===== src/rtl/mult_pkg.sv =====
// ---------------------------------------------------------------------------
// mult_pkg
//
// Purpose:
//   Shared types and helpers for the sequential signed multiplier.
//   Holds the controller state encoding and the sizing rule for the
//   iteration counter so the top level and the datapath core agree on it.
//
// Contents:
//   mult_state_t    - controller states (IDLE, CALC, DONE)
//   cnt_width()     - bits needed to count 0..width iterations
//   DEFAULT_WIDTH   - nominal operand width of the classifier datapath
//   DEFAULT_CNT_W   - counter width for DEFAULT_WIDTH
// ---------------------------------------------------------------------------
package mult_pkg;

    // Controller states. IDLE is the only state that accepts operands.
    typedef enum logic [1:0] {
        IDLE = 2'd0,
        CALC = 2'd1,
        DONE = 2'd2
    } mult_state_t;

    // The counter has to represent every value from 0 up to width, so it
    // needs $clog2(width+1) bits rather than $clog2(width).
    function automatic int cnt_width(input int width);
        return $clog2(width + 1);
    endfunction

    localparam int DEFAULT_WIDTH = 16;
    localparam int DEFAULT_CNT_W = cnt_width(DEFAULT_WIDTH);

endpackage


===== src/rtl/mult_shift_add_core.sv =====
// ---------------------------------------------------------------------------
// mult_shift_add_core
//
// Purpose:
//   Shift-add datapath of the signed multiplier. Works on operand
//   magnitudes and applies the sign once, when the last partial product
//   has been added.
//
// Ports:
//   clk     in   rising-edge clock
//   rst_n   in   asynchronous active-low reset, clears every register
//   load    in   capture a/b: sign, magnitudes, clear accumulator/counter
//   step    in   perform one shift-add iteration
//   a       in   WIDTH-bit signed multiplicand
//   b       in   WIDTH-bit signed multiplier
//   last    out  high while the counter sits on the final iteration
//   result  out  2*WIDTH-bit signed product, held until the next update
// ---------------------------------------------------------------------------
module mult_shift_add_core
    import mult_pkg::*;
#(
    parameter int WIDTH = 16
) (
    input  logic                 clk,
    input  logic                 rst_n,
    input  logic                 load,
    input  logic                 step,
    input  logic [WIDTH-1:0]     a,
    input  logic [WIDTH-1:0]     b,
    output logic                 last,
    output logic [2*WIDTH-1:0]   result
);

    localparam int CNT_W = cnt_width(WIDTH);
    localparam logic [CNT_W-1:0] LAST_CNT = CNT_W'(WIDTH - 1);

    logic                 sign;
    logic [2*WIDTH-1:0]   mcand;
    logic [WIDTH-1:0]     mplier;
    logic [2*WIDTH-1:0]   acc;
    logic [2*WIDTH-1:0]   acc_next;
    logic [CNT_W-1:0]     cnt;
    logic [WIDTH-1:0]     a_mag;
    logic [WIDTH-1:0]     b_mag;

    // Magnitudes of the incoming operands, read as unsigned WIDTH-bit
    // values. The most negative input negates to itself in two's
    // complement, and that bit pattern read unsigned is exactly
    // 2^(WIDTH-1), so no extra bit is needed.
    always_comb begin
        a_mag = a[WIDTH-1] ? (~a + WIDTH'(1)) : a;
        b_mag = b[WIDTH-1] ? (~b + WIDTH'(1)) : b;
    end

    // Accumulator value after the current iteration: add the shifted
    // multiplicand only when the multiplier bit being examined is set.
    always_comb begin
        acc_next = acc;
        if (mplier[0]) begin
            acc_next = acc + mcand;
        end
    end

    assign last = (cnt == LAST_CNT);

    // Datapath registers. A load prepares a fresh product; each step
    // folds in one multiplier bit. On the final step the corrected
    // product is written straight into result from acc_next, so the
    // answer is ready the same edge the controller enters DONE.
    // Negating an all-zero accumulator gives zero, so a zero operand
    // never yields a stray negative value.
    always_ff @(posedge clk or negedge rst_n) begin
        if (!rst_n) begin
            sign   <= 1'b0;
            mcand  <= '0;
            mplier <= '0;
            acc    <= '0;
            cnt    <= '0;
            result <= '0;
        end else if (load) begin
            sign   <= a[WIDTH-1] ^ b[WIDTH-1];
            mcand  <= {{WIDTH{1'b0}}, a_mag};
            mplier <= b_mag;
            acc    <= '0;
            cnt    <= '0;
        end else if (step) begin
            acc    <= acc_next;
            mcand  <= mcand << 1;
            mplier <= mplier >> 1;
            cnt    <= cnt + CNT_W'(1);
            if (last) begin
                result <= sign ? -acc_next : acc_next;
            end
        end
    end

endmodule


===== src/rtl/signed_multiplier.sv =====
// ---------------------------------------------------------------------------
// signed_multiplier
//
// Purpose:
//   Sequential two's-complement multiplier producing the full 2*WIDTH-bit
//   product of two WIDTH-bit operands. Operands are taken with a
//   valid/ready handshake, the product is computed over WIDTH cycles by
//   the shift-add core, and completion is flagged with a one-cycle
//   out_valid pulse. One product every WIDTH+2 cycles at most.
//
// Ports:
//   clk        in   rising-edge clock
//   rst_n      in   asynchronous active-low reset
//   in_valid   in   operands a/b present this cycle
//   in_ready   out  operands can be accepted (high only in IDLE)
//   a          in   WIDTH-bit signed multiplicand
//   b          in   WIDTH-bit signed multiplier
//   out_valid  out  one-cycle pulse, result is valid
//   result     out  2*WIDTH-bit signed product, held until next completion
// ---------------------------------------------------------------------------
module signed_multiplier
    import mult_pkg::*;
#(
    parameter int WIDTH = DEFAULT_WIDTH
) (
    input  logic                 clk,
    input  logic                 rst_n,
    input  logic                 in_valid,
    output logic                 in_ready,
    input  logic [WIDTH-1:0]     a,
    input  logic [WIDTH-1:0]     b,
    output logic                 out_valid,
    output logic [2*WIDTH-1:0]   result
);

    mult_state_t state;
    mult_state_t next_state;
    logic        load;
    logic        step;
    logic        last;

    // State register. Reset lands in IDLE so the block is immediately
    // ready; an abort mid-calculation simply drops the work in progress.
    always_ff @(posedge clk or negedge rst_n) begin
        if (!rst_n) begin
            state <= IDLE;
        end else begin
            state <= next_state;
        end
    end

    // Next-state and datapath strobes. Operands are only looked at in
    // IDLE; in_valid in any other state is ignored, nothing is queued.
    // CALC steps the core every cycle and leaves after the iteration the
    // core flags as last. DONE lasts exactly one cycle.
    always_comb begin
        next_state = state;
        load       = 1'b0;
        step       = 1'b0;
        case (state)
            IDLE: begin
                if (in_valid) begin
                    load       = 1'b1;
                    next_state = CALC;
                end
            end
            CALC: begin
                step = 1'b1;
                if (last) begin
                    next_state = DONE;
                end
            end
            DONE: begin
                next_state = IDLE;
            end
            default: begin
                next_state = IDLE;
            end
        endcase
    end

    // Handshake outputs are decoded from the state register alone, so
    // there is no combinational path from any input to any output.
    assign in_ready  = (state == IDLE);
    assign out_valid = (state == DONE);

    mult_shift_add_core #(
        .WIDTH (WIDTH)
    ) u_core (
        .clk    (clk),
        .rst_n  (rst_n),
        .load   (load),
        .step   (step),
        .a      (a),
        .b      (b),
        .last   (last),
        .result (result)
    );

endmodule


===== config.mk =====
export PLATFORM = ihp-sg13g2
export DESIGN_NAME = signed_multiplier
export DESIGN_NICKNAME = d
export VERILOG_FILES = /design/src/rtl/mult_pkg.sv /design/src/rtl/mult_shift_add_core.sv /design/src/rtl/signed_multiplier.sv
export SDC_FILE = /design/constraint.sdc
export NUM_CORES = 1
export LEC_CHECK = 0
export ABC_AREA = 1
export BUFFER_PORTS_ARGS = -buffer_cell sg13g2_buf_2
export CORE_MARGIN = 20
export CORE_UTILIZATION = 30
export DETAILED_ROUTE_END_ITERATION = 16
export GPL_TIMING_DRIVEN = 0
export PLACE_DENSITY_LB_ADDON = 0.2
export SLEW_MARGIN = 20
export SYNTH_ARGS = -nofsm -noshare
export SYNTH_HDL_FRONTEND = slang
export SYNTH_SLANG_ARGS = --single-unit

===== constraint.sdc =====
create_clock -name clk -period 5.95 [get_ports clk]
set_clock_uncertainty 0.2 [all_clocks]
set_input_delay 1.19 -clock clk [delete_from_list [all_inputs] [get_ports clk]]
set_output_delay 1.19 -clock clk [all_outputs]
set_load 0.02 [all_outputs]

# Word-level counts from Yosys, hierarchy flattened
# Cells that the tools add are included.
dict set report word_totals {
  in_bits 35
  out_inout_bits 34
  word_cells 43
  reg_bits 120
}
dict set report op_classes {
  eq_ne 5
  reduce_logical 4
  muxes 18
  bitwise_logic 4
  add_sub_neg 5
}
# cell count
set ops {}
lappend ops {{32-bit 2-to-1 mux} 6}
lappend ops {{16-bit 2-to-1 mux} 4}
lappend ops {{16-bit by 1-bit adder with 16-bit output, second input constant} 2}
lappend ops {{32-bit adder} 1}
lappend ops {{32-bit negator} 1}
lappend ops {{16-bit inverter} 2}
lappend ops {{5-bit 2-to-1 mux} 2}
lappend ops {{5-bit by 1-bit adder with 5-bit output, second input constant} 1}
lappend ops {{5-bit by 4-bit equality test with 1-bit output, second input constant} 1}
lappend ops {{2-bit 2-to-1 mux} 2}
lappend ops {{2-bit != test, second input constant} 2}
lappend ops {{2-bit case mux with 2 select lines} 1}
lappend ops {{1-bit 2-to-1 mux} 3}
lappend ops {{3-bit AND reduction} 1}
lappend ops {{2-bit by 1-bit equality test with 1-bit output, second input constant} 1}
lappend ops {{2-bit equality test, second input constant} 1}
lappend ops {{2-bit logical NOT} 1}
lappend ops {{2-bit AND reduction} 1}
lappend ops {{2-bit nonzero test} 1}
lappend ops {{1-bit inverter} 1}
lappend ops {{1-bit XOR} 1}

# Logic depth before layout (Yosys ltp)
# Gate-level depths: netlist (run 1).
dict set report depth {
  word_depth 4
  depth_mapped 40
  mapped_depth_nobuf 40
}

# By module
# From an unflattened synthesis (run 1), not the netlist that was laid out.
dict set report hier_totals {
  cells_unflattened 1067
  area_unflattened_um2 13929.9
}
# module area_each_um2 cells_each instances seq_area_each_um2
set modules_own_cells {}
lappend modules_own_cells {mult_shift_add_core 13748.4 1054 1 5780.7}
lappend modules_own_cells {signed_multiplier 181.4 13 1 98.0}

# Least setup slack after synthesis (run 1)
# OpenSTA, ideal clock, no wires.
dict set report synth_path {
  path_type {flip-flop to flip-flop}
  start {register u_core.mcand[0]}
  end {register u_core.result[31]}
  path_buffers 0
  slack_ps 2884
  required_ps 5631
  t_arrival_ps 2747
  period_less_slack_ps 3066
  setup_ps 119
  stages_incl_launch_ff 33
  cell_sequence {dfrbpq_1 -> nand2_2 -> o21ai_1 -> nand2_1 -> nand2_2 -> xor2_1 -> nand2_1 -> o21ai_1 -> and2_1 -> nand2_2 -> a21oi_2 -> nand2_2 -> nor2_2 -> nand2_2 -> nor2_2 -> nor2b_2 -> nand2_2 -> nor2_2 -> nand3_1 -> nor3_2 -> nand2_2 -> nor2b_2 -> nand3_1 -> nor3_2 -> nand3_1 -> nor2b_2 -> nand3_1 -> nor2_2 -> nand2_2 -> nand2_1 -> nand2_2 -> nand3_1 -> nand2_2}
}
dict set report synth_between {
  elab_chain_cells 4
}
# element line
set synth_lines {}
lappend synth_lines {{start: declaration} mult_shift_add_core.sv:38} ;# logic [2*WIDTH-1:0] mcand;
lappend synth_lines {{start signal: assignment} mult_shift_add_core.sv:82} ;# mcand <= {{WIDTH{1'b0}}, a_mag};
lappend synth_lines {{start signal: assignment} mult_shift_add_core.sv:88} ;# mcand <= mcand << 1;
lappend synth_lines {{32-bit adder *} mult_shift_add_core.sv:60} ;# acc_next = acc + mcand;
lappend synth_lines {{32-bit 2-to-1 mux *} mult_shift_add_core.sv:59} ;# if (mplier[0]) begin
lappend synth_lines {{32-bit negator} mult_shift_add_core.sv:92} ;# result <= sign ? -acc_next : acc_next;
lappend synth_lines {{32-bit 2-to-1 mux *} mult_shift_add_core.sv:92}
lappend synth_lines {{end signal: assignment} mult_shift_add_core.sv:92}
lappend synth_lines {{end: declaration} mult_shift_add_core.sv:31} ;# output logic [2*WIDTH-1:0] result
# Mark *: on every way between the ends. The rest lies on a longest branch, timed or not.
# A chain may end at the register's enable or synchronous reset.

# Worst setup path in the final report (run 1)
dict set report layout_path {
  start {register u_core.mplier[0]}
  end {register u_core.result[31]}
}
dict set report layout_between {
  elab_chain_cells 3
}
# element line
set layout_lines {}
lappend layout_lines {{start: declaration} mult_shift_add_core.sv:39} ;# logic [WIDTH-1:0] mplier;
lappend layout_lines {{start signal: assignment} mult_shift_add_core.sv:83} ;# mplier <= b_mag;
lappend layout_lines {{start signal: assignment} mult_shift_add_core.sv:89} ;# mplier <= mplier >> 1;
lappend layout_lines {{32-bit 2-to-1 mux *} mult_shift_add_core.sv:59}
lappend layout_lines {{32-bit negator} mult_shift_add_core.sv:92}
lappend layout_lines {{32-bit 2-to-1 mux *} mult_shift_add_core.sv:92}
# Marks and branches as above.

==> results of run 1 <==
==> synth_stat cells <==
library cell	count
a21o_1	4
a21oi_1	60
a21oi_2	4
a22oi_1	2
and2_1	6
buf_1	39
buf_2	4
dfrbpq_1	120
inv_1	136
nand2_1	239
nand2_2	15
nand2b_1	19
nand3_1	50
nand3b_1	1
nand4_1	2
nor2_1	126
nor2_2	5
nor2b_1	8
nor2b_2	3
nor3_1	7
nor3_2	2
o21ai_1	150
or2_1	6
or3_1	2
xnor2_1	45
xor2_1	27
==> layer usage <==
metal | vias up | wire length [µm] | GRT usage [%]
Metal5 | - | 0 | 0
Metal1 | 3887 | - | -
Metal4 | 0 | 351 | 0
Metal2 | 3262 | 15790 | 14.76
Metal3 | 69 | 15650 | 11.76
==> state kept, by name (all words and copies together), names as in the netlist <==
name and flops:
state 2, u_core.cnt 5, u_core.acc 32, u_core.mcand 32, u_core.sign 1, u_core.result 32, u_core.mplier 16
==> report_power, final <==
part	internal (mW)	total [mW]	switching (mW)
registers	1.65	1.81	0.155
clock network	0.800	1.13	0.332
logic	0.721	1.95	1.23
==> path summary, 6_finish.rpt <==
kind	endpoint	slack (ns)	depth (start not counted)
setup reg to reg	u_core.result[31]	2.13	29
max in group asynchronous	u_core.acc[23]	3.65	5
hold / removal	u_core.cnt[2]	0.09	2
hold reg to reg	u_core.cnt[2]	0.09	2
setup / recovery	u_core.result[31]	2.13	29
min in group asynchronous	u_core.result[22]	1.00	2
==> layout make-up <==
cell class,instances,area [µm²]
plain buffers,43,319.3
multi-input cells,783,6949
clock inverters,8,43.55
flip-flops and latches,120,5879
inverters,136,740.3
repair buffers,131,1074
clock buffers,49,1504
fillers,3040,28910
==> stage by stage <==
stage | hold slack [ns] | setup WS [ns] | util (%) | area (µm²) | instances
after detailed placement | 0.08331 | 2.114 | 32.94 | 14960 | 1213
after CTS | 0.08665 | 2.098 | 36.35 | 16510 | 1270
after floorplan | 0.06455 | 2.884 | - | 13890 | 1082
after global routing | 0.1019 | 1.760 | 36.35 | 16510 | 1270
final | 0.08522 | 2.134 | 36.35 | 16510 | 1270
after global placement | 0.07567 | 2.338 | 31.94 | 14500 | 1150
==> layout by cell type (no fill, tap or decap) <==
cell / count
a21o_1: 4
a21oi_1: 60
a21oi_2: 4
a22oi_1: 2
and2_1: 6
buf_1: 102
buf_16: 16
buf_2: 72
buf_8: 33
dfrbpq_1: 120
inv_1: 144
nand2_1: 239
nand2_2: 15
nand2b_1: 19
nand3_1: 50
nand3b_1: 1
nand4_1: 2
nor2_1: 126
nor2_2: 5
nor2b_1: 8
nor2b_2: 3
nor3_1: 7
nor3_2: 2
o21ai_1: 150
or2_1: 6
or3_1: 2
xnor2_1: 45
xor2_1: 27
==> kinds of logic after synthesis <==
kind of cell,synth area share (%)
AND/OR/NAND/NOR,27.85
AO/OA/AOI/OAI,14.66
buffers and inverters,7.630
flip-flops,42.33
XOR/XNOR,7.526
==> critical path, delay by kind of cell (launching register included) <==
kind            cells  cell delay, ns
compound gates      1            0.11
buf+inv             6            0.88
flops               1            0.16
simple gates       22            2.33
==> metrics.csv, run 1 <==
metric;value;unit
power density over cell area;296.0;nW/µm²
Yosys cell types;26;
Yosys warning count;1;
top-area cell type share of the netlist area;42.33;%
Post-Syn Nets;1117;
TritonCTS Buffers;49;
Antenna Nets Post-Route;0;
htree depth;5;
CP max stage delay;0.26;ns
starting density of the core;30.58;%
Die ar.;65100;µm²
DRC viols;0;
Mapped Cells;1082;
Hold Buf Count CTS;0;
failing checks;max-fanout violations;
Remaining Overflow, GRT;0;
setup TNS;0;ns
worst path arrival time;3.86;ns
status;complete, but fails checks;
total chip power;4.887;mW
drt initial violations;236;
CTS resizes;0;
post-DP HPWL;25.33;mm
maximum number of pins on one net before global-route repair;17;
slew margin rel.;88.03;%
layout overhead on the synthesized area;18.88;%
initial antenna violation count;0;
VDD IR-drop max;6.731;mV
Total GRT Usage;6.563;%
clock latency on the worst-skew pair;0.37;ns
max-fanout violation count;1;
first-pass GRT wire length;49.14;mm
Post CTS Setup Buffer Count;0;
critical path's slowest cell;buf_1;
Avg Cell Area, Syn;12.83;µm²
HP Start;u_core.cnt[2];
fin crit share;64.13;%
Leak;1875;nW
CP max FO;8;
RSZ-0062 raised after global routing;no;
CORE AREA;45420;µm²
Hold Crit Class;reg2reg;
vias per cell;5.683;
mapped cell area;13890;µm²
IO Port Bufs;68;
Finish-stage setup viols;0;
Worst setup startpoint;u_core.mplier[0];
vias;7218;
Period minus WS final;3.816;ns
fin nets;1299;
GP Congestion;0.5196;
clk buf depth;3;
vias in the first global route;7461;
register area share after synthesis;42.33;%
Final Hold Viols;0;
CTS tree;built;
CTS clk-pin slew, worst paths;0.02;ns
type of origin of the critical path;flop;
share of cells above drive strength 1;11.81;%
drt pass-1 iters;4;
max_cap viols;0;
Detailed Route WL;31.79;mm
CP Capture Type;flop;
pin slew with the least headroom to its limit;0.3001;ns
Critical R2R Launch;u_core.mplier[0];
die width;255.2;µm
Crit Path Category;reg2reg;
Tapcells;0;
Final Max Slew Viols;0;
Ports;69;
antenna cells;0;
Die H;255.2;µm
wire length per cell;25.03;µm
clock sink total;120;
Fmax;262.1;MHz
Yosys top cell by area;dfrbpq_1;
largest cells by area after synthesis;dfrbpq_1 42%, nand2_1 12%, o21ai_1 9.8%, nor2_1 6.6%, inv_1 5.3%;
Seq cells post-synth;120;
WP data required;6.00;ns
Cell Rows;56;
clk root buf;buf_8;
Note: power is estimated with default switching activity, not from simulation.
==> run 2, diff against run 1 <==
- clock period: 5.95 -> 3.8 ns (I/O delays scaled with it)
==> run 2 against run 1 <==
Global-route usage did not move. Final cell count rose by 1.9%. Largest cell class unchanged. The run still ends with max-fanout violations unresolved. Highest routed layer unchanged. Worst setup slack got worse by 1.9 ns.
==> metrics.csv, run 2 (synthesized netlist as in run 1, its figures left out) <==
metric;value;unit;change
Hold Buf Count CTS;0;;unchanged
Final Hold Viols;0;;unchanged
CP max stage delay;0.17;ns;-0.09 ns
die width;255.2;µm;unchanged
starting density of the core;30.58;%;unchanged
worst slack, placed;-0.03638;ns;-2.150 ns
critical path's slowest cell;dfrbpq_1;;
CP max FO;8;;unchanged
wire length per cell;24.78;µm;-0.99%
placed cell areas;14960;µm²;unchanged
max_cap viols;0;;unchanged
IO Port Bufs;68;;unchanged
Total GRT Usage;6.563;%;unchanged
maximum number of pins on one net before global-route repair;17;;unchanged
CP Capture Type;flop;;
Remaining Overflow, GRT;0;;unchanged
most frequent cells in the layout;230 x nand2_1, 150 x o21ai_1, 143 x inv_1;;
utilization after layout;36.87;%;+0.52 points
max-fanout violation count;1;;unchanged
Antenna Nets Post-Route;0;;unchanged
most common cell after layout, fill and taps aside;nand2_1;;
VDD IR-drop max;11.13;mV;+65%
vias in the first global route;7461;;unchanged
Ports;69;;unchanged
Fmax;280.7;MHz;+7.1%
Hold Crit Class;reg2reg;;
first-pass GRT wire length;49.14;mm;unchanged
slew margin rel.;87.64;%;-0.39 points
drt initial violations;262;;+11%
vias;7282;;+0.89%
Die ar.;65100;µm²;unchanged
fin nets;1323;;+1.8%
final instance area;16750;µm²;+1.4%
filler cell count;3034;;-0.20%
layout overhead on the synthesized area;20.59;%;
clk root buf;buf_8;;
power density over cell area;461.8;nW/µm²;+56%
type of origin of the critical path;flop;;
antenna cells;0;;unchanged
CTS clk-pin slew, worst paths;0.02;ns;about the same
DRC viols;0;;unchanged
PnR worst setup slack;0.2369;ns;-1.897 ns
Finish-stage setup viols;0;;unchanged
clock latency on the worst-skew pair;0.37;ns;about the same
final hold slack;0.08522;ns;+0.000001900 ns
Period minus WS final;3.563;ns;-0.2527 ns
WP data required;3.85;ns;-2.15 ns
failing checks;max-fanout violations;;
pin slew with the least headroom to its limit;0.3100;ns;+0.009883 ns
TritonCTS Buffers;49;;unchanged
worst path arrival time;3.61;ns;-0.25 ns
Non-Filler Instances;1294;;+1.9%
post-DP HPWL;25.33;mm;unchanged
status;complete, but fails checks;;
CTS tree;built;;
GP Congestion;0.5196;;unchanged
register area;5884;µm²;about the same
fin crit share;93.76;%;+30 points
Final Max Slew Viols;0;;unchanged
clock sink total;120;;unchanged
Leak;1863;nW;-0.62%
Tapcells;0;;unchanged
vias per cell;5.628;;-0.98%
Die H;255.2;µm;unchanged
clk buf depth;3;;unchanged
largest registers;u_core.acc: 32 flops, u_core.mcand: 32 flops, u_core.result: 32 flops;;
crit-path most repeated cell;nand2_2;;
setup TNS;0;ns;unchanged
drt pass-1 iters;5;;+1
Crit Path Category;reg2reg;;
htree depth;5;;unchanged
Cell Rows;56;;unchanged
CORE AREA;45420;µm²;unchanged
Detailed Route WL;32.07;mm;+0.88%
initial antenna violation count;0;;unchanged
placed cell count;1213;;unchanged
total chip power;7.734;mW;+58%
footprint of the multi-input gates;6991;µm²;+0.60%
share of cells above drive strength 1;12.91;%;+1.1 points
==> run 2: changes by cell type in the layout (fill, tap and decap cells not counted), moves of 2 or more <==
cell,previous run,this run
buf_1,102,124
buf_4,0,2
dfrbpq_1,120,117
dfrbpq_2,0,3
nand2_1,239,230
nand2_2,15,24
==> run 2: report_power, final <==
group	switching (mW)	total [mW]	internal, mW
clock network	0.517	1.77	1.25
registers	0.243	2.83	2.59
logic	1.95	3.13	1.18
==> run 2: what timing repair did <==
action	CTS	global route
setup buffers	0	24
endpoints found under the setup margin	3	7
gates cloned	0	0
resized for setup	1	16
pin swaps	0	18
==> run 2: worst max-delay path, delay by kind of cell (launching register included) <==
kind	cells	cell delay (ns)
buffers and inverters	3	0.34
xor gates and xnor gates	1	0.17
DFF	1	0.17
and+or+nand+nor	26	2.48
AOI/OAI and AO/OA	1	0.08
==> run 2: worst paths after layout <==
check                               endpoint              from  slack [ns]  cells after the start
max                        u_core.result[31]  u_core.mplier[0]        0.24                     31
min                            u_core.cnt[2]     u_core.cnt[2]        0.09                      2
max reg2reg                u_core.result[31]  u_core.mplier[0]        0.24                     31
min reg2reg                    u_core.cnt[2]     u_core.cnt[2]        0.09                      2
max in group asynchronous     u_core.acc[23]             rst_n        1.93                      5
min in group asynchronous  u_core.result[22]             rst_n        0.57                      2
==> run 2: layout make-up <==
class,count,area share (%)
Multi-Input combinational cell,783,41.74
Sequential cell,120,35.14
Clock buffer,49,8.982
Timing Repair Buffer,155,7.541
Inverter,136,4.431
Buffer,43,1.907
Clock inverter,8,0.2600
==> run 2: metal layers <==
metal / GRT usage (%) / wire [µm] / vias to the layer above
Metal1: - / - / 3936
Metal2: 14.76 / 15860 / 3274
Metal3: 11.76 / 15650 / 72
Metal4: 0 / 561 / 0
Metal5: 0 / 0 / -
